--- config.mk ---
export PLATFORM = ihp-sg13g2
export DESIGN_NAME = pipeline_ctrl
export DESIGN_NICKNAME = d
export VERILOG_FILES = /design/src/rtl/pipeline_ctrl.sv
export SDC_FILE = /design/constraint.sdc
export NUM_CORES = 1
export LEC_CHECK = 0
export ABC_AREA = 1
export BUFFER_PORTS_ARGS = -buffer_cell sg13g2_buf_2
export CORE_AREA = 18 18 81 84
export DETAILED_ROUTE_END_ITERATION = 10
export DIE_AREA = 0 0 99 102
export GPL_TIMING_DRIVEN = 0
export PLACE_DENSITY_LB_ADDON = 0.15
export SETUP_SLACK_MARGIN = 0.02
export SLEW_MARGIN = 20
export SYNTH_ARGS = -nofsm -noshare
export SYNTH_HDL_FRONTEND = slang
export SYNTH_SLANG_ARGS = --single-unit
--- constraint.sdc ---
create_clock -name clk -period 2.02 [get_ports clk]
set_input_delay 0.404 -clock clk [delete_from_list [all_inputs] [get_ports clk]]
set_output_delay 0.404 -clock clk [all_outputs]
set_load 0.005 [all_outputs]
--- src/rtl/pipeline_ctrl.sv ---
// Central sequencer for the 5-stage pipeline: start gating, load-use stalls, branch flushes,
// EX operand forwarding and halt draining. Define PIPE_PERF_EN to build the stall/flush counters.
module pipeline_ctrl #(
    parameter int          NSTG         = 6,
    parameter int          DRAIN_CYCLES = 4,
    parameter logic [31:0] HALT_INST    = 32'h00000073
) (
    input  logic            clk,
    input  logic            reset,
    input  logic            go,
    input  logic [31:0]     id_inst,
    input  logic            id_rs1_re,
    input  logic [4:0]      id_rs1_addr,
    input  logic            id_rs2_re,
    input  logic [4:0]      id_rs2_addr,
    input  logic            ex_rd_we,
    input  logic [4:0]      ex_rd_addr,
    input  logic            ex_is_load,
    input  logic            mem_rd_we,
    input  logic [4:0]      mem_rd_addr,
    input  logic            br,
    output logic            br_take,
    output logic [NSTG-1:0] do_stall,
    output logic            flush_if_id,
    output logic            flush_id_ex,
    output logic [1:0]      fwd_a,
    output logic [1:0]      fwd_b,
    output logic            running,
    output logic            halt,
    output logic [15:0]     stall_cnt,
    output logic [15:0]     flush_cnt,
    output logic [1:0]      state_dbg
);

    typedef enum logic [1:0] {
        IDLE   = 2'd0,
        RUN    = 2'd1,
        DRAIN  = 2'd2,
        HALTED = 2'd3
    } state_t;

    localparam int CW = (DRAIN_CYCLES > 1) ? $clog2(DRAIN_CYCLES) : 1;
    localparam logic [CW-1:0] DRAIN_LAST = CW'(DRAIN_CYCLES - 1);
    localparam logic [NSTG-1:0] STALL_FRONT = NSTG'(7);

    state_t        state;
    logic [CW-1:0] drain_cnt;
    logic          lu;

    assign lu = ex_is_load && ex_rd_we && (ex_rd_addr != 5'd0) &&
                ((id_rs1_re && (id_rs1_addr == ex_rd_addr)) ||
                 (id_rs2_re && (id_rs2_addr == ex_rd_addr)));

    always_ff @(posedge clk) begin
        if (reset) begin
            state     <= IDLE;
            drain_cnt <= '0;
        end else begin
            case (state)
                IDLE: if (go) state <= RUN;
                RUN: begin
                    if ((id_inst == HALT_INST) && !lu) begin
                        state     <= DRAIN;
                        drain_cnt <= '0;
                    end
                end
                DRAIN: begin
                    if (drain_cnt == DRAIN_LAST) state <= HALTED;
                    else drain_cnt <= drain_cnt + 1'b1;
                end
                default: state <= HALTED;
            endcase
        end
    end

    assign running   = (state == RUN);
    assign halt      = (state == HALTED);
    assign state_dbg = state;

    // Load-use takes precedence over a branch; the branch is re-resolved once data forwards.
    always_comb begin
        br_take     = 1'b0;
        flush_if_id = 1'b0;
        flush_id_ex = 1'b0;
        do_stall    = '1;
        case (state)
            RUN: begin
                if (lu) begin
                    do_stall    = STALL_FRONT;
                    flush_id_ex = 1'b1;
                end else if (br) begin
                    br_take     = 1'b1;
                    flush_if_id = 1'b1;
                    do_stall    = '0;
                end else begin
                    do_stall    = '0;
                end
            end
            DRAIN: begin
                do_stall    = STALL_FRONT;
                flush_id_ex = 1'b1;
            end
            default: ;
        endcase
    end

    // A load in EX has no result yet, so only non-load EX writers forward.
    function automatic logic [1:0] fwd_sel(input logic re, input logic [4:0] rs,
                                           input logic ex_we, input logic [4:0] ex_rd,
                                           input logic ex_ld, input logic mem_we,
                                           input logic [4:0] mem_rd);
        if (!re || rs == 5'd0)                return 2'b00;
        if (ex_we && !ex_ld && ex_rd == rs)   return 2'b01;
        if (mem_we && mem_rd == rs)           return 2'b10;
        return 2'b00;
    endfunction

    assign fwd_a = fwd_sel(id_rs1_re, id_rs1_addr, ex_rd_we, ex_rd_addr, ex_is_load,
                           mem_rd_we, mem_rd_addr);
    assign fwd_b = fwd_sel(id_rs2_re, id_rs2_addr, ex_rd_we, ex_rd_addr, ex_is_load,
                           mem_rd_we, mem_rd_addr);

`ifdef PIPE_PERF_EN
    always_ff @(posedge clk) begin
        if (reset) begin
            stall_cnt <= '0;
            flush_cnt <= '0;
        end else begin
            if (running && lu && stall_cnt != 16'hFFFF) stall_cnt <= stall_cnt + 16'd1;
            if (br_take && flush_cnt != 16'hFFFF)       flush_cnt <= flush_cnt + 16'd1;
        end
    end
`else
    assign stall_cnt = 16'h0;
    assign flush_cnt = 16'h0;
`endif

endmodule

--- ihp-sg13g2_excerpts/config.mk ---
# Excerpt of ihp-sg13g2/config.mk
# The design's config.mk overrides what is set with ?=.
export DONT_USE_CELLS += \
sg13g2_lgcp_1 \
sg13g2_sighold \
sg13g2_slgcp_1 \
sg13g2_dfrbp_2
export IO_PLACER_V ?= Metal2
export IO_PLACER_H ?= Metal3
export MIN_ROUTING_LAYER    ?= Metal2
export MAX_ROUTING_LAYER    ?= Metal5
--- ihp-sg13g2_excerpts/tech.lef ---
# Excerpt of ihp-sg13g2/lef/sg13g2_tech.lef
LAYER Metal1
  TYPE ROUTING ;
  DIRECTION HORIZONTAL ;
  PITCH 0.42 ;
  WIDTH 0.16 ;
END Metal1
LAYER Metal2
  TYPE ROUTING ;
  DIRECTION VERTICAL ;
  PITCH 0.48 ;
  WIDTH 0.20 ;
END Metal2
LAYER Metal3
  TYPE ROUTING ;
  DIRECTION HORIZONTAL ;
  PITCH 0.42 ;
  WIDTH 0.20 ;
END Metal3
LAYER Metal4
  TYPE ROUTING ;
  DIRECTION VERTICAL ;
  PITCH 0.48 ;
  WIDTH 0.20 ;
END Metal4
LAYER Metal5
  TYPE ROUTING ;
  DIRECTION HORIZONTAL ;
  PITCH 0.42 ;
  WIDTH 0.20 ;
END Metal5
# Excerpt of ihp-sg13g2/lef/sg13g2_stdcell.lef
SITE CoreSite
  CLASS CORE ;
  SIZE 0.48 BY 3.78 ;
END CoreSite
--- ihp-sg13g2_excerpts/setRC.tcl ---
# Excerpt of ihp-sg13g2/setRC.tcl
# kohm/um and pF/um, for estimates until the routed wires are extracted.
set_layer_rc -layer Metal2 -resistance 2.53519E-03 -capacitance 1.69121E-04
set_layer_rc -layer Metal3 -resistance 1.54329E-03 -capacitance 1.82832E-04
set_layer_rc -layer Metal4 -resistance 6.31424E-04 -capacitance 1.66454E-04
set_layer_rc -layer Metal5 -resistance 6.84051E-04 -capacitance 8.57431E-05
set_wire_rc -signal -resistance 2.07259E-03 -capacitance 1.73072E-04
set_wire_rc -clock -resistance 2.48603E-03 -capacitance 1.44812E-04
--- ihp-sg13g2_excerpts/cells.lib ---
/* Excerpt of the cell library that the flow read, with its values unchanged. It holds, for a
   selection of cell families, the type with the most total area after synthesis of the first run.
   Some cells of the worst setup path after layout of the first run are included. Delay tables are
   given for some arcs of that path. Other cells, attributes and tables are omitted. */
/* ihp-sg13g2/lib/sg13g2_stdcell_typ_1p20V_25C.lib */
library (sg13g2_stdcell_typ_1p20V_25C) {
  delay_model : table_lookup;
  capacitive_load_unit (1,pf);
  leakage_power_unit : "1pW";
  time_unit : "1ns";
  voltage_unit : "1V";
  input_threshold_pct_fall : 50;
  input_threshold_pct_rise : 50;
  nom_temperature : 25;
  nom_voltage : 1.2;
  output_threshold_pct_fall : 50;
  output_threshold_pct_rise : 50;
  slew_lower_threshold_pct_fall : 20;
  slew_lower_threshold_pct_rise : 20;
  slew_upper_threshold_pct_fall : 80;
  slew_upper_threshold_pct_rise : 80;
  operating_conditions (sg13g2_stdcell_typ_1p20V_25C) {
    process : 1;
    temperature : 25;
    voltage : 1.2;
  }
  lu_table_template (TIMING_DELAY_7x7ds1) {
    variable_1 : input_net_transition;
    variable_2 : total_output_net_capacitance;
  }
  cell (sg13g2_buf_1) {
    area : 7.2576;
    cell_leakage_power : 110.317;
    pin (X) {
      direction : "output";
      function : "A";
      max_capacitance : 0.3;
    }
    pin (A) {
      direction : "input";
      capacitance : 0.00226339;
      rise_capacitance : 0.00229273;
      fall_capacitance : 0.00223405;
    }
  }
  cell (sg13g2_dfrbpq_1) {
    area : 48.9888;
    cell_leakage_power : 510.516;
    pin (Q) {
      direction : "output";
      function : "IQ";
      max_capacitance : 0.3;
    }
    pin (CLK) {
      direction : "input";
      capacitance : 0.00276968;
      rise_capacitance : 0.00296935;
      fall_capacitance : 0.00253673;
    }
    pin (D) {
      direction : "input";
      capacitance : 0.00141962;
      rise_capacitance : 0.00140953;
      fall_capacitance : 0.00142972;
    }
    pin (RESET_B) {
      direction : "input";
      capacitance : 0.00508666;
      rise_capacitance : 0.00509659;
      fall_capacitance : 0.00507838;
    }
    ff (IQ,IQN) {
      clear : "RESET_B'";
      clocked_on : "CLK";
      next_state : "D";
    }
  }
  cell (sg13g2_nand2_1) {
    area : 7.2576;
    cell_leakage_power : 81.2456;
    pin (Y) {
      direction : "output";
      function : "!(A*B)";
      max_capacitance : 0.3;
      timing () {
        related_pin : "A";
        timing_sense : negative_unate;
        timing_type : combinational;
        cell_fall (TIMING_DELAY_7x7ds1) {
          index_1 ("0.0186, 0.0966, 0.174, 0.3294, 0.6408, 1.263, 2.5074");
          index_2 ("0.001, 0.0234, 0.039, 0.0648, 0.108, 0.18, 0.3");
          values ( \
            "0.0301493, 0.124142, 0.187883, 0.29313, 0.469409, 0.762919, 1.25192", \
            "0.0529312, 0.165599, 0.230177, 0.335584, 0.511926, 0.805905, 1.2946", \
            "0.0657727, 0.201198, 0.27019, 0.377409, 0.55381, 0.84744, 1.33675", \
            "0.083334, 0.257155, 0.338092, 0.455491, 0.636576, 0.930417, 1.41947", \
            "0.108238, 0.339725, 0.442995, 0.58445, 0.789091, 1.09727, 1.58804", \
            "0.142924, 0.458353, 0.594399, 0.778627, 1.03151, 1.38982, 1.91688", \
            "0.191579, 0.617376, 0.80621, 1.05328, 1.38733, 1.84044, 2.47157" \
          );
        }
      }
    }
    pin (A) {
      direction : "input";
      capacitance : 0.00288593;
      rise_capacitance : 0.00292764;
      fall_capacitance : 0.00284422;
    }
    pin (B) {
      direction : "input";
      capacitance : 0.00297812;
      rise_capacitance : 0.00309603;
      fall_capacitance : 0.0028602;
    }
  }
  cell (sg13g2_nor2b_1) {
    area : 9.072;
    pin (Y) {
      direction : "output";
      function : "!(A+!B_N)";
      max_capacitance : 0.3;
      timing () {
        related_pin : "A";
        timing_sense : negative_unate;
        timing_type : combinational;
        cell_fall (TIMING_DELAY_7x7ds1) {
          index_1 ("0.0186, 0.0966, 0.174, 0.3294, 0.6408, 1.263, 2.5074");
          index_2 ("0.001, 0.0234, 0.039, 0.0648, 0.108, 0.18, 0.3");
          values ( \
            "0.0218649, 0.0737125, 0.108211, 0.165156, 0.260477, 0.419347, 0.684112", \
            "0.0430792, 0.119788, 0.157283, 0.215415, 0.310776, 0.469645, 0.734273", \
            "0.0544813, 0.15415, 0.198173, 0.261727, 0.359744, 0.518857, 0.783385", \
            "0.0687593, 0.205549, 0.262289, 0.339516, 0.449647, 0.615229, 0.880707", \
            "0.0872191, 0.280762, 0.358065, 0.460062, 0.597672, 0.79008, 1.07372", \
            "0.108967, 0.384378, 0.495463, 0.635317, 0.822715, 1.06855, 1.40809", \
            "0.130693, 0.515384, 0.677396, 0.882971, 1.1426, 1.48354, 1.92662" \
          );
        }
      }
    }
    pin (A) {
      direction : "input";
      capacitance : 0.00292348;
      rise_capacitance : 0.00299738;
      fall_capacitance : 0.00284958;
    }
    pin (B_N) {
      direction : "input";
      capacitance : 0.00226593;
      rise_capacitance : 0.00229613;
      fall_capacitance : 0.00223574;
    }
  }
  cell (sg13g2_xnor2_1) {
    area : 14.5152;
    cell_leakage_power : 194.767;
    pin (Y) {
      direction : "output";
      function : "!(A^B)";
      max_capacitance : 0.3;
    }
    pin (A) {
      direction : "input";
      capacitance : 0.00562179;
      rise_capacitance : 0.00565498;
      fall_capacitance : 0.0055886;
    }
    pin (B) {
      direction : "input";
      capacitance : 0.00508831;
      rise_capacitance : 0.00510961;
      fall_capacitance : 0.00506701;
    }
  }
}
After elaboration in Yosys (flattened, before gate mapping)
Index checks and enable logic that the tools add are counted.
{ "totals": {"ff_bits": 4, "latch_bits": 0, "ram_bits": 0, "mem_bits_ro": 0, "in_bits": 61, "output_inout_bits": 49, "elab_cells": 81, "mem_count": 0} }
{ "op_classes": {"addsub": 1, "multipliers": 0, "div_mod_pow": 0, "n_lt_le_gt_ge": 0, "eq_ne": 15, "n_shift": 0, "muxes": 38, "bitwise_logic": 0, "n_reduce_logical": 25} }
{ "ops": {"columns": ["operator", "count"], "rows": [
  ["$mux 2", 17],
  ["$eq 32x7->1 const B", 1],
  ["$eq 5x5->1", 6],
  ["$mux 1", 16],
  ["$pmux 6 s2", 1],
  ["$logic_and 1x1->1", 11],
  ["$logic_not 5->1", 2],
  ["$eq 2x2->1 const B", 3],
  ["$ne 2x2->1 const B", 3],
  ["$pmux 2 s3", 1],
  ["$reduce_and 3->1", 2],
  ["$reduce_bool 5->1", 1],
  ["$logic_not 1->1", 4],
  ["$pmux 2 s2", 1],
  ["$logic_or 1x1->1", 3],
  ["$mux 3", 1],
  ["$add 2x1->2 const B", 1],
  ["$eq 2x1->1 const B", 1],
  ["$logic_not 2->1", 1],
  ["$ne 2x1->1 const B", 1],
  ["$pmux 1 s2", 1],
  ["$reduce_bool 2->1", 1]
]} }

Longest topological paths before layout
Gate-level depths: netlist of the first run.
{ "logic_depth": {"word_depth": 10, "depth_mapped": 10, "ltp_nobuf": 10} }

Worst setup path after synthesis of the first run
Ideal clock, no wire load.
{ "synth_path": {"path_kind": "input to output", "startpoint": "in ex_rd_addr[1]", "endpoint": "out flush_if_id", "t_arrival_ns": 0.999, "required_ns": 1.616, "path_slack_ns": 0.617, "cell_stages": 9, "path_buffers": 1, "cell_sequence": "inv_2 -> o21ai_1 -> nor2_2 -> nand3_1 -> nand2_1 -> nand2_2 -> nand2_1 -> nor2b_1 -> buf_1"} }
{ "synth_between": {"elab_chain_cells": 6, "word_cells_on_any_way": 10, "classes_between": "eq/ne (2); mux (2); reduce/logical (6)"} }
{ "synth_lines": {"columns": ["item", "line", "source"], "rows": [
  ["start, declared", "17", "input logic [4:0] ex_rd_addr,"],
  ["$eq 5x5->1, on equally long branches", "51, 52", null],
  ["$logic_and 1x1->1, on equally long branches", "51, 52", null],
  ["$logic_or 1x1->1", "51", "((id_rs1_re && (id_rs1_addr == ex_rd_addr)) ||"],
  ["$logic_and 1x1->1 (*)", "50", "assign lu = ex_is_load && ex_rd_we && (ex_rd_addr != 5'd0) &&"],
  ["$mux 1 (*) (2 in a row)", null, null],
  ["end, declared", "24", "output logic flush_if_id,"]
]} }
Every way passes the cells marked *; elsewhere a longest branch is shown, timed or not.

Worst setup path in the final report of the first run
{ "layout_path": {"startpoint": "in ex_rd_addr[2]", "endpoint": "out flush_if_id"} }
{ "layout_between": {"elab_chain_cells": 6, "word_cells_on_any_way": 10, "classes_between": "eq/ne (2); mux (2); reduce/logical (6)"} }
{ "layout_lines": {"columns": ["item", "line", "source"], "rows": [
  ["$eq 5x5->1, on equally long branches", "51, 52", null],
  ["$logic_and 1x1->1, on equally long branches", "51, 52", null],
  ["$logic_or 1x1->1", "51", null],
  ["$logic_and 1x1->1 (*)", "50", null],
  ["$mux 1 (*)", "88", "if (lu) begin"],
  ["$mux 1 (*)", "86", "case (state)"]
]} }
Marks and branches as above.

Use of the excerpt's cells after synthesis of the first run
{ "synth_cell_usage": {"columns": ["lib_cell", "count", "area_um2"], "rows": [
  ["buf_1", 37, 268.5],
  ["dfrbpq_1", 4, 196.0],
  ["xnor2_1", 9, 130.6],
  ["nand2_1", 16, 116.1],
  ["nor2b_1", 4, 36.3],
  ["types not in the excerpt (22)", 81, 772.9],
  ["all cells", 151, 1520.5]
]} }

Worst setup path after layout of the first run, arc by arc
Extracted parasitics: loads include the wires, and delays are computed at the effective capacitance, not at the whole load.
{ "layout_launch": {"path_kind": "input to output", "input_arrival_ns": 0.4040} }
{ "layout_path_arcs": {"columns": ["lib_cell", "arc", "edge_in_out", "wire_delay_in_ns", "input_transition_ns", "fanout", "output_load_pF", "cell_delay_ns", "t_out_ns"], "rows": [
  ["buf_2", "A -> X", "rise -> rise", 0.0000, 0.0001, 3, 0.0200, 0.0761, 0.4801],
  ["xnor2_1", "A -> Y", "rise -> rise", 0.0001, 0.0500, 1, 0.0042, 0.0951, 0.5754],
  ["nand2_1", "A -> Y", "rise -> fall", 0.0000, 0.0674, 1, 0.0069, 0.0722, 0.6476],
  ["nor2_2", "B -> Y", "fall -> rise", 0.0001, 0.0570, 2, 0.0076, 0.0632, 0.7109],
  ["nand3_1", "B -> Y", "rise -> fall", 0.0000, 0.0539, 1, 0.0074, 0.1046, 0.8156],
  ["nand2_1", "A -> Y", "fall -> rise", 0.0001, 0.0866, 1, 0.0063, 0.0607, 0.8764],
  ["nand2_2", "A -> Y", "rise -> fall", 0.0000, 0.0471, 4, 0.0158, 0.0702, 0.9466],
  ["nand2_1", "A -> Y", "fall -> rise", 0.0001, 0.0618, 4, 0.0159, 0.0849, 1.0317],
  ["nor2b_1", "A -> Y", "rise -> fall", 0.0001, 0.0831, 2, 0.0065, 0.0572, 1.0890],
  ["buf_1", "A -> X", "fall -> fall", 0.0000, 0.0382, 1, 0.0031, 0.0661, 1.1552],
  ["buf_2", "A -> X", "fall -> fall", 0.0000, 0.0206, 1, 0.0092, 0.0729, 1.2282]
]} }
{ "layout_capture": {"t_arrival_ns": 1.2283, "required_ns": 1.6160, "path_slack_ns": 0.3877} }

==> qor.yml, run 1 <==
reg2reg_depth: 7
dpl_worst_slack_ps: 385.9
setup_viol: 0
hpwl_um: 4876
ctsHoldBuffers: 0
remaining_drc_errors: 0
synth_compound_area_frac: 0.08711
cp-end-kind: "output port"
drtPass1Iterations: 4
grt-ovfl-total: 0
muxShareOfSynthArea: 0
hold_start: "drain_cnt[0]"
vdd_drop_max_mv: 1.395
cts_resized: 0
synth_comb_area_leader: "simple AND/OR/NAND/NOR gates"
die_h_um: 102
post-route-min-period_ps: 1632
whs_endpoint: "drain_cnt[0]"
mappedNetlistArea_um2: 1520
viasPerCell: 4.094
cts_buffer_depth: 2
worstPathRequired_ps: 1620
final_antenna_net_count: 0
worstMarginPinSlew_ps: 169.4
syn_inst: 151
clk_pin_slew_worst_paths_ps: 30
drive_gt1_frac: 0.3472
final_nets: 328
start_kind: "input port"
route.vias.total: 1085
rrSetupSlack_ps: 1080
num_rows: 17
yosys.area.top_type_share: 0.1766
gp_congestion: 0.5993
grt_max_degree: 7
avgSynthCellArea_um2: 10.07
taps: 0
num_antenna_cells: 0
io_pins: 110
final_common_cell: "buf_2"
dieWidth_um: 99
yosysTopAreaCell: "buf_1"
drtIter0Drc: 38
cts.sinks: 4
fmaxAchievable_mhz: 612.6
h-tree-depth: 1
die_area_um2: 10100
rsz0062_at_grt: "no"
fin_cells: 265
worstSkewPairLatency_ps: 130
status: "finished, final reports clean"
cts_setup_buffers: 0
synthSimpleGateAreaFrac: 0.4021
fin_tns_setup_ps: 0
worstPathMaxFanout: 4
synth-seq-cells: 4
p_per_area_nw_per_um2: 114.4
finClkSkew_ps: 2.451
synth-seq-area-share: 0.1289
port_buffers: 77
grt_pass1_wl_um: 7956
syn2layout_area_growth_pct: 63.96
hold_depth: 1
synth_cell_types: 27
layout_common_cells: "80 x buf_2, 37 x buf_1, 32 x tielo"
setup_ws_ps: 387.7
grt_pass1_vias: 1148
p_total_uw: 285.2
arrival_ps: 1230
numCtsBuffers: 3
maxSlewHeadroom: 0.9324
root_buffer: "buf_2"
synth_warnings: 1
avgRoutedWirePerCell_um: 19.69
p_leak_uw: 0.1041
cts_tree: "done"
drv_cap: 0
period_share: 0.8081
synth_area_leaders: "buf_1 18%, dfrbpq_1 13%, xnor2_1 8.6%"
critical_path_class: "in -> out"
initial_core_util: 0.3792
hold_viol_final: 0
grtUsageTotal: 0.07134
core-area_um2: 4010
reg2reg_from: "state_dbg[1]"
dpl.cell_count: 262
worstReg2RegEnd: "state_dbg[1]"
synth_xor_area_frac: 0.1432
drt-total-wl_um: 5218
min_path_type: "reg -> reg"
drv_fanout: 0
antenna_found_initial: 0
finalMaxSlewViolations: 0
## synthesized netlist by cell type
master	n
nor3_2	1
tiehi	1
nand2_1	16
and3_1	1
nor2b_2	1
nand2b_1	2
nor2b_1	4
buf_1	37
nand2_2	2
nor2_1	10
nor3_1	3
inv_1	12
and2_1	3
nand3b_1	1
inv_2	2
nor2_2	3
a21oi_2	1
tielo	1
nor4_1	6
nand3_1	7
xor2_1	6
o21ai_1	5
nand4_1	3
dfrbpq_1	4
nor4_2	2
xnor2_1	9
a21oi_1	8
## cells by family (layout without fill, tap and decap cells)
family,after synthesis,count (layout)
xor+xnor,15,15
compound gates,14,14
buf+inv,51,131
other cells,2,36
simple gates,65,65
flops,4,4
## where the power goes
group	switching [uW]	total [uW]	internal [uW]
registers	1.18	110	108
logic	58.7	128	69.3
clock network	18.5	47.4	28.9
## worst max-delay path, cell delays in order
cell     delay [ps]
buf_2            80
xnor2_1         100
nand2_1          70
nor2_2           60
nand3_1         100
nand2_1          60
nand2_2          70
nand2_1          80
nor2b_1          60
buf_1            70
buf_2            70
## worst max path at each step
stage / depth (start not counted) / to / start
3_3_place_gp: 11 / flush_if_id / ex_rd_addr[2]
5_1_grt: 12 / flush_if_id / ex_rd_addr[0]
4_1_cts: 11 / flush_if_id / ex_rd_addr[2]
6_report: 11 / flush_if_id / ex_rd_addr[2]
3_5_place_dp: 11 / flush_if_id / ex_rd_addr[2]
2_1_floorplan: 9 / flush_if_id / ex_rd_addr[1]
## cell type report
class                      instances  area [um2]
buffer                            37       268.5
clock buffer                       3       27.22
fill                             251        1517
inverter                          14       79.83
multi-input combinational         94       961.6
sequential                         4       196.0
tie                               36       261.3
timing repair buffer              77       698.5
## metal layers
metal | global-route usage | vias up | wire length, um
Metal1 | - | 646 | -
Metal2 | 0.1834 | 430 | 3010
Metal3 | 0.1093 | 9 | 2157
Metal4 | 0 | 0 | 50
Metal5 | 0 | - | 0
## registers in the layout, summed over array words and instances, names as in the netlist
register   cells
drain_cnt      2
state_dbg      2
## per-stage QoR
step	utilization	instance area, um2	hold WS [ps]
final	0.6217	2493	325.2
after global routing	0.6217	2493	337.5
after CTS	0.6217	2493	324.1
after detailed placement	0.6149	2466	315.5
after global placement	0.6149	2466	310.8
after floorplan	-	1767	288.8
Power figures use the tool's default switching activity.
==> run 2, diff against run 1 <==
Settings changed: CORE_AREA 18 18 81 84 to 18 18 87 90, DIE_AREA 0 0 99 102 to 0 0 105 108.
Clock period 2.02 ns to 1.5 ns, I/O delays scaled along.
==> qor.yml, run 2 (synthesis results as in run 1) <==
p_seq_frac: 0.382  # was 0.384
timing.hold.ws_ps: 320.6  # was 325.2 ps
worstPathRequired_ps: 1200  # was 1620 ps
numCtsBuffers: 3  # unchanged
dieWidth_um: 105  # was 99 um
cts_resized: 0  # unchanged
fin_area_um2: 2497  # was 2493 um2
worstMarginPinSlew_ps: 170.5  # was 169.4 ps
dpl.cell_count: 262  # unchanged
drt-total-wl_um: 5153  # was 5218 um
postPlaceCellArea_um2: 2466  # unchanged
io_pins: 110  # unchanged
worstPathMaxFanout: 4  # unchanged
reg2reg_depth: 7  # unchanged
clkPwrFrac: 0.171  # was 0.166
rrSetupSlack_ps: 620  # was 1080 ps
core-area_um2: 4670  # was 4010 um2
hpwl_um: 4811  # was 4876 um
arrival_ps: 1090  # was 1230 ps
wl_metal2_um: 2713  # was 3010 um
grtUsageTotal: 0.06164  # was 0.07134
start_kind: "input port"  # unchanged
combPwrFrac: 0.447  # was 0.449
route.vias.total: 1085  # unchanged
drv_cap: 0  # unchanged
fin_util: 0.5346  # was 0.6217
path_buf_inv: 3  # unchanged
critical_path_class: "in -> out"  # unchanged
status: "finished, final reports clean"  # unchanged
p_int_uw: 278.7  # was 206.7 uW
vdd_drop_max_mv: 2.285  # was 1.395 mV
period_share: 0.9269
die_h_um: 108  # was 102 um
cts.sinks: 4  # unchanged
cp_num_cells: 11  # unchanged
antenna_found_initial: 0  # unchanged
root_buffer: "buf_2"  # unchanged
hold_viol_final: 0  # unchanged
metal3_length_um: 2437  # was 2157 um
p_switching_uw: 107.6  # was 78.36 uW
die_area_um2: 11340  # was 10100 um2
ctsHoldBuffers: 0  # unchanged
maxSlewHeadroom: 0.9320  # was 0.9324
drive_gt1_frac: 0.3509  # was 0.3472
cts_setup_buffers: 0  # unchanged
path_cells: "buf_2 > xnor2_1 > nand2_1 > nor2_2 > nand3_1 > nand2_1 > nand2_2 > nand2_2 > nor2b_1 > buf_1 > buf_2"  # was buf_2 > xnor2_1 > nand2_1 > nor2_2 > nand3_1 > nand2_1 > nand2_2 > nand2_1 > nor2b_1 > buf_1 > buf_2
taps: 0  # unchanged
cts_buffer_depth: 2  # unchanged
layout_common_cells: "80 x buf_2, 37 x buf_1, 32 x tielo"  # unchanged
finalMaxSlewViolations: 0  # unchanged
post-route-min-period_ps: 1390
p_sw_frac: 0.2785  # was 0.2748
rsz0062_at_grt: "no"  # unchanged
reg2reg_from: "state_dbg[1]"  # unchanged
grt_max_degree: 7  # unchanged
fin_tns_setup_ps: 0  # unchanged
wl_metal4_um: 2  # was 50 um
p_leak_uw: 0.1438  # was 0.1041 uW
cpMaxStageDelayCell: "xnor2_1"  # unchanged
grt_pass1_wl_um: 7596  # was 7956 um
grt_pass1_vias: 1125  # was 1148
drv_fanout: 0  # unchanged
worstReg2RegEnd: "state_dbg[1]"  # unchanged
h-tree-depth: 1  # unchanged
gp_congestion: 0.5987  # was 0.5993
drtIter0Drc: 38  # unchanged
final_nets: 328  # unchanged
p_per_area_nw_per_um2: 154.8  # was 114.4 nW/um2
final_antenna_net_count: 0  # unchanged
slowest_delay_ps: 100  # about the same
num_rows: 18  # was 17
viasPerCell: 4.094  # unchanged
setup_viol: 0  # unchanged
worstSkewPairLatency_ps: 140  # was 130 ps
port_buffers: 77  # unchanged
clk_pin_slew_worst_paths_ps: 30  # about the same
final_common_cell: "buf_2"  # unchanged
crit_path_end: "flush_if_id"  # unchanged
fmaxAchievable_mhz: 719.2
fin_cells: 265  # unchanged
fillerInstances: 312  # was 251
remaining_drc_errors: 0  # unchanged
drtPass1Iterations: 4  # unchanged
cp-end-kind: "output port"  # unchanged
syn2layout_area_growth_pct: 64.20  # was 63.96%
cts_tree: "done"  # unchanged
crit_family: "simple AND/OR/NAND/NOR gates"  # unchanged
num_antenna_cells: 0  # unchanged
grt-ovfl-total: 0  # unchanged
cp-startpoint: "ex_rd_addr[2]"  # unchanged
initial_core_util: 0.3256  # was 0.3792
avgRoutedWirePerCell_um: 19.45  # was 19.69 um
min_path_type: "reg -> reg"  # unchanged
finClkSkew_ps: 0.4393  # was 2.451 ps
[run 2: layout make-up]
class,count,area (um2),area share
sequential,4,196.0,0.07849
multi-input combinational,94,965.3,0.3866
timing repair buffer,77,698.5,0.2798
clock buffer,3,27.22,0.01090
inverter,14,79.83,0.03198
buffer,37,268.5,0.1076
tie,36,261.3,0.1047
[run 2: layer usage]
| metal | global-route usage | share of wire | vias to the layer above |
|---|---|---|---|
| Metal2 | 0.1427 | 0.53 | 433 |
| Metal3 | 0.1070 | 0.47 | 2 |
| Metal4 | 0 | 0.00039 | 0 |
| Metal5 | 0 | 0 | - |
| Metal1 | - | - | 650 |
[run 2: how the worst min path moves through the flow]
stage / start / endpoint / slack [ps] / cells after the start
final: drain_cnt[0] / drain_cnt[0] / 320 / 1
after floorplan: drain_cnt[0] / drain_cnt[0] / 290 / 1
after detailed placement: drain_cnt[0] / drain_cnt[0] / 310 / 1
after global placement: drain_cnt[0] / drain_cnt[0] / 310 / 1
after CTS: drain_cnt[0] / drain_cnt[0] / 320 / 1
after global routing: drain_cnt[0] / drain_cnt[0] / 340 / 1
[run 2: power groups by stage]
stage | Sequential [uW] | Clock (uW) | Combinational, uW
after floorplan | 149 | 0 | 80.0
after CTS | 147 | 68.9 | 167
after global routing | 148 | 76.0 | 193
after detailed placement | 149 | 0 | 166
final | 147 | 66.1 | 173
after global placement | 149 | 0 | 165
[run 2: metrics by stage]
step                total power [uW]  setup WS (ps)
floorplan                      228.6          305.0
global placement               314.0          99.75
detailed placement             315.2          75.00
CTS                            383.2          74.46
global route                   416.3          33.44
finish                         386.4          109.6
==> run 3, diff against run 2 <==
Settings changed: ABC_AREA 1 to 0, CORE_AREA 18 18 87 90 to 18 18 82 85, DIE_AREA 0 0 105 108 to 0 0 100 103.
Clock period 1.5 ns to 1.72 ns, I/O delays scaled along.
==> qor.yml, run 3 <==
wl_metal2_um: 3230  # was 2713 um
p_per_area_nw_per_um2: 139.6  # was 154.8 nW/um2
wl_metal4_um: 49  # was 2 um
mappedNetlistArea_um2: 1559  # was 1520 um2
p_leak_uw: 0.09785  # was 0.1438 uW
final_common_cell: "buf_2"  # unchanged
final_antenna_net_count: 0  # unchanged
grtUsageTotal: 0.06849  # was 0.06164
start_kind: "input port"  # unchanged
syn_inst: 141  # was 151
synth.most_common_cell: "buf_1"  # unchanged
remaining_drc_errors: 0  # unchanged
path_cells: "buf_2 > xor2_1 > nor3_1 > a22oi_1 > o21ai_1 > nor2_1 > buf_1 > buf_2"  # was buf_2 > xnor2_1 > nand2_1 > nor2_2 > nand3_1 > nand2_1 > nand2_2 > nand2_2 > nor2b_1 > buf_1 > buf_2
worstMarginPinSlew_ps: 242.0  # was 170.5 ps
die_area_um2: 10300  # was 11340 um2
hold_viol_final: 0  # unchanged
crit_family: "compound AO/OA/AOI/OAI gates"  # was simple AND/OR/NAND/NOR gates
port_buffers: 76  # was 77
syn2layout_area_growth_pct: 65.08  # was 64.20%
taps: 0  # unchanged
die_h_um: 103  # was 108 um
avgSynthCellArea_um2: 11.05  # was 10.07 um2
synth-seq-area-share: 0.1257  # was 0.1289
cts_tree: "done"  # unchanged
initial_core_util: 0.3828  # was 0.3256
worstSkewPairLatency_ps: 140  # about the same
grt_pass1_wl_um: 7747  # was 7596 um
synth-seq-cells: 4  # unchanged
fin_tns_setup_ps: 0  # unchanged
final_nets: 324  # was 328
yosys.area.top_type_share: 0.1770  # was 0.1766
antenna_found_initial: 0  # unchanged
root_buffer: "buf_2"  # unchanged
cp-end-kind: "output port"  # unchanged
critPathMostFrequentCell: "buf_2"
worstPathRequired_ps: 1380  # was 1200 ps
hpwl_um: 4879  # was 4811 um
fmaxAchievable_mhz: 639.0
arrival_ps: 1220  # was 1090 ps
grt_max_degree: 9  # was 7
drtIter0Drc: 56  # was 38
avgRoutedWirePerCell_um: 20.42  # was 19.45 um
drv_fanout: 0  # unchanged
h-tree-depth: 1  # unchanged
yosysTopAreaCell: "buf_1"  # unchanged
finClkSkew_ps: 2.030  # was 0.4393 ps
maxSlewHeadroom: 0.9035  # was 0.9320
ctsHoldBuffers: 0  # unchanged
num_antenna_cells: 0  # unchanged
path_buf_inv: 3  # unchanged
io_pins: 110  # unchanged
setup_viol: 0  # unchanged
drive_gt1_frac: 0.3257  # was 0.3509
synth_cell_types: 28  # was 27
critical_path_class: "in -> out"  # unchanged
drv_cap: 0  # unchanged
synth_warnings: 1  # unchanged
gp_congestion: 0.5692  # was 0.5987
worstPathMaxFanout: 4  # unchanged
grt_pass1_vias: 1138  # was 1125
rsz0062_at_grt: "no"  # unchanged
drt-total-wl_um: 5330  # was 5153 um
cts.sinks: 4  # unchanged
period_share: 0.9099
fin_cells: 261  # was 265
layout_common_cells: "79 x buf_2, 45 x buf_1, 32 x tielo"  # was 80 x buf_2, 37 x buf_1, 32 x tielo
grt-ovfl-total: 0  # unchanged
synth_area_leaders: "buf_1 18%, dfrbpq_1 13%, xnor2_1 9.3%"  # was buf_1 18%, dfrbpq_1 13%, xnor2_1 8.6%
viasPerCell: 4.372  # was 4.094
synth_ff_type: "dfrbpq_1"  # unchanged
status: "finished, final reports clean"  # unchanged
cts_buffer_depth: 2  # unchanged
synth_top_cells_by_count: "38 x buf_1, 12 x nor2_1, 10 x xnor2_1, 10 x xor2_1, 8 x nor4_1"  # was 37 x buf_1, 16 x nand2_1, 12 x inv_1
finalMaxSlewViolations: 0  # unchanged
clk_pin_slew_worst_paths_ps: 30  # about the same
cpMaxStageDelayCell: "o21ai_1"  # was xnor2_1
numCtsBuffers: 3  # unchanged
dpl.cell_count: 252  # was 262
core-area_um2: 4072  # was 4670 um2
vdd_drop_max_mv: 0.7721  # was 2.285 mV
post-route-min-period_ps: 1565
drtPass1Iterations: 4  # unchanged
metal3_length_um: 2049  # was 2437 um
route.vias.total: 1141  # was 1085
dieWidth_um: 100  # was 105 um
min_path_type: "reg -> reg"  # unchanged
slowest_delay_ps: 190  # was 100 ps
num_rows: 17  # was 18
[run 3: changes by cell type in the layout (fill, tap and decap cells not counted), moves of 4 or more]
cell / delta
nand2_1: -13
buf_1: +8
a21oi_1: -6
inv_1: -6
or4_1: +4
xor2_1: +4
[run 3: area by class of cell]
| cell class | count | area (um2) |
|---|---|---|
| Buffer | 38 | 275.8 |
| Sequential cell | 4 | 196.0 |
| Inverter | 6 | 32.66 |
| Clock buffer | 3 | 27.22 |
| Timing Repair Buffer | 83 | 740.3 |
| Fill cell | 271 | 1499 |
| Tie cell | 36 | 261.3 |
| Multi-Input combinational cell | 91 | 1040 |
[run 3: per-stage QoR]
stage / hold slack [ps] / cell area, um2 / setup WS, ps / util / power [uW]
after floorplan: 370.9 / 1805 / 331.8 / - / 211.3
after global placement: 398.5 / 2495 / 72.97 / 0.6127 / 292.7
after detailed placement: 409.1 / 2502 / 67.09 / 0.6145 / 295.6
after CTS: 420.0 / 2529 / 52.24 / 0.6212 / 352.2
after global routing: 448.1 / 2573 / 23.84 / 0.6319 / 386.8
final: 417.7 / 2573 / 154.9 / 0.6319 / 359.2
[run 3: cells by family (layout without fill, tap and decap cells)]
family | after synthesis | in the layout | synth area share
AOI/OAI and AO/OA | 10 | 10 | 0.06866
and+or+nand+nor | 61 | 61 | 0.4121
DFF | 4 | 4 | 0.1257
buffers and inverters | 44 | 130 | 0.1979
xor gates and xnor gates | 20 | 20 | 0.1863
other | 2 | 36 | 0.009313
[run 3: worst register-to-register path, stage delays in order, from the launching register on]
cell and delay [ps]:
dfrbpq_1 260, nor2b_1 190, nor2_1 90, or4_1 170
o21ai_1 80
[run 3: repair_timing]
item,4_1_cts,5_1_grt
setup buffers,0,6
setup endpoints to repair,0,4
resized for setup,0,0
endpoints found under the hold margin,0,0
[run 3: worst paths after layout]
kind | startpoint | end | slack (ps) | depth (start not counted)
worst max-delay path | ex_rd_addr[0] | flush_if_id | 150 | 8
worst min-delay path | state_dbg[1] | state_dbg[1] | 420 | 2
worst max register to register | state_dbg[1] | drain_cnt[0] | 810 | 4
worst min register to register | state_dbg[1] | state_dbg[1] | 420 | 2
[run 3: power by group]
part / switching [uW] / total [uW] / internal, uW
sequential: 2.96 / 132 / 129
combinational: 77.5 / 171 / 93.6
clock: 22.4 / 56.5 / 34.0
total: 103 / 359 / 256
[run 3: metal layers]
| metal | vias up | GRT usage | share of wire |
|---|---|---|---|
| Metal5 | - | 0 | 0 |
| Metal1 | 655 | - | - |
| Metal4 | 0 | 0 | 0.0092 |
| Metal2 | 469 | 0.1889 | 0.61 |
| Metal3 | 17 | 0.09429 | 0.38 |
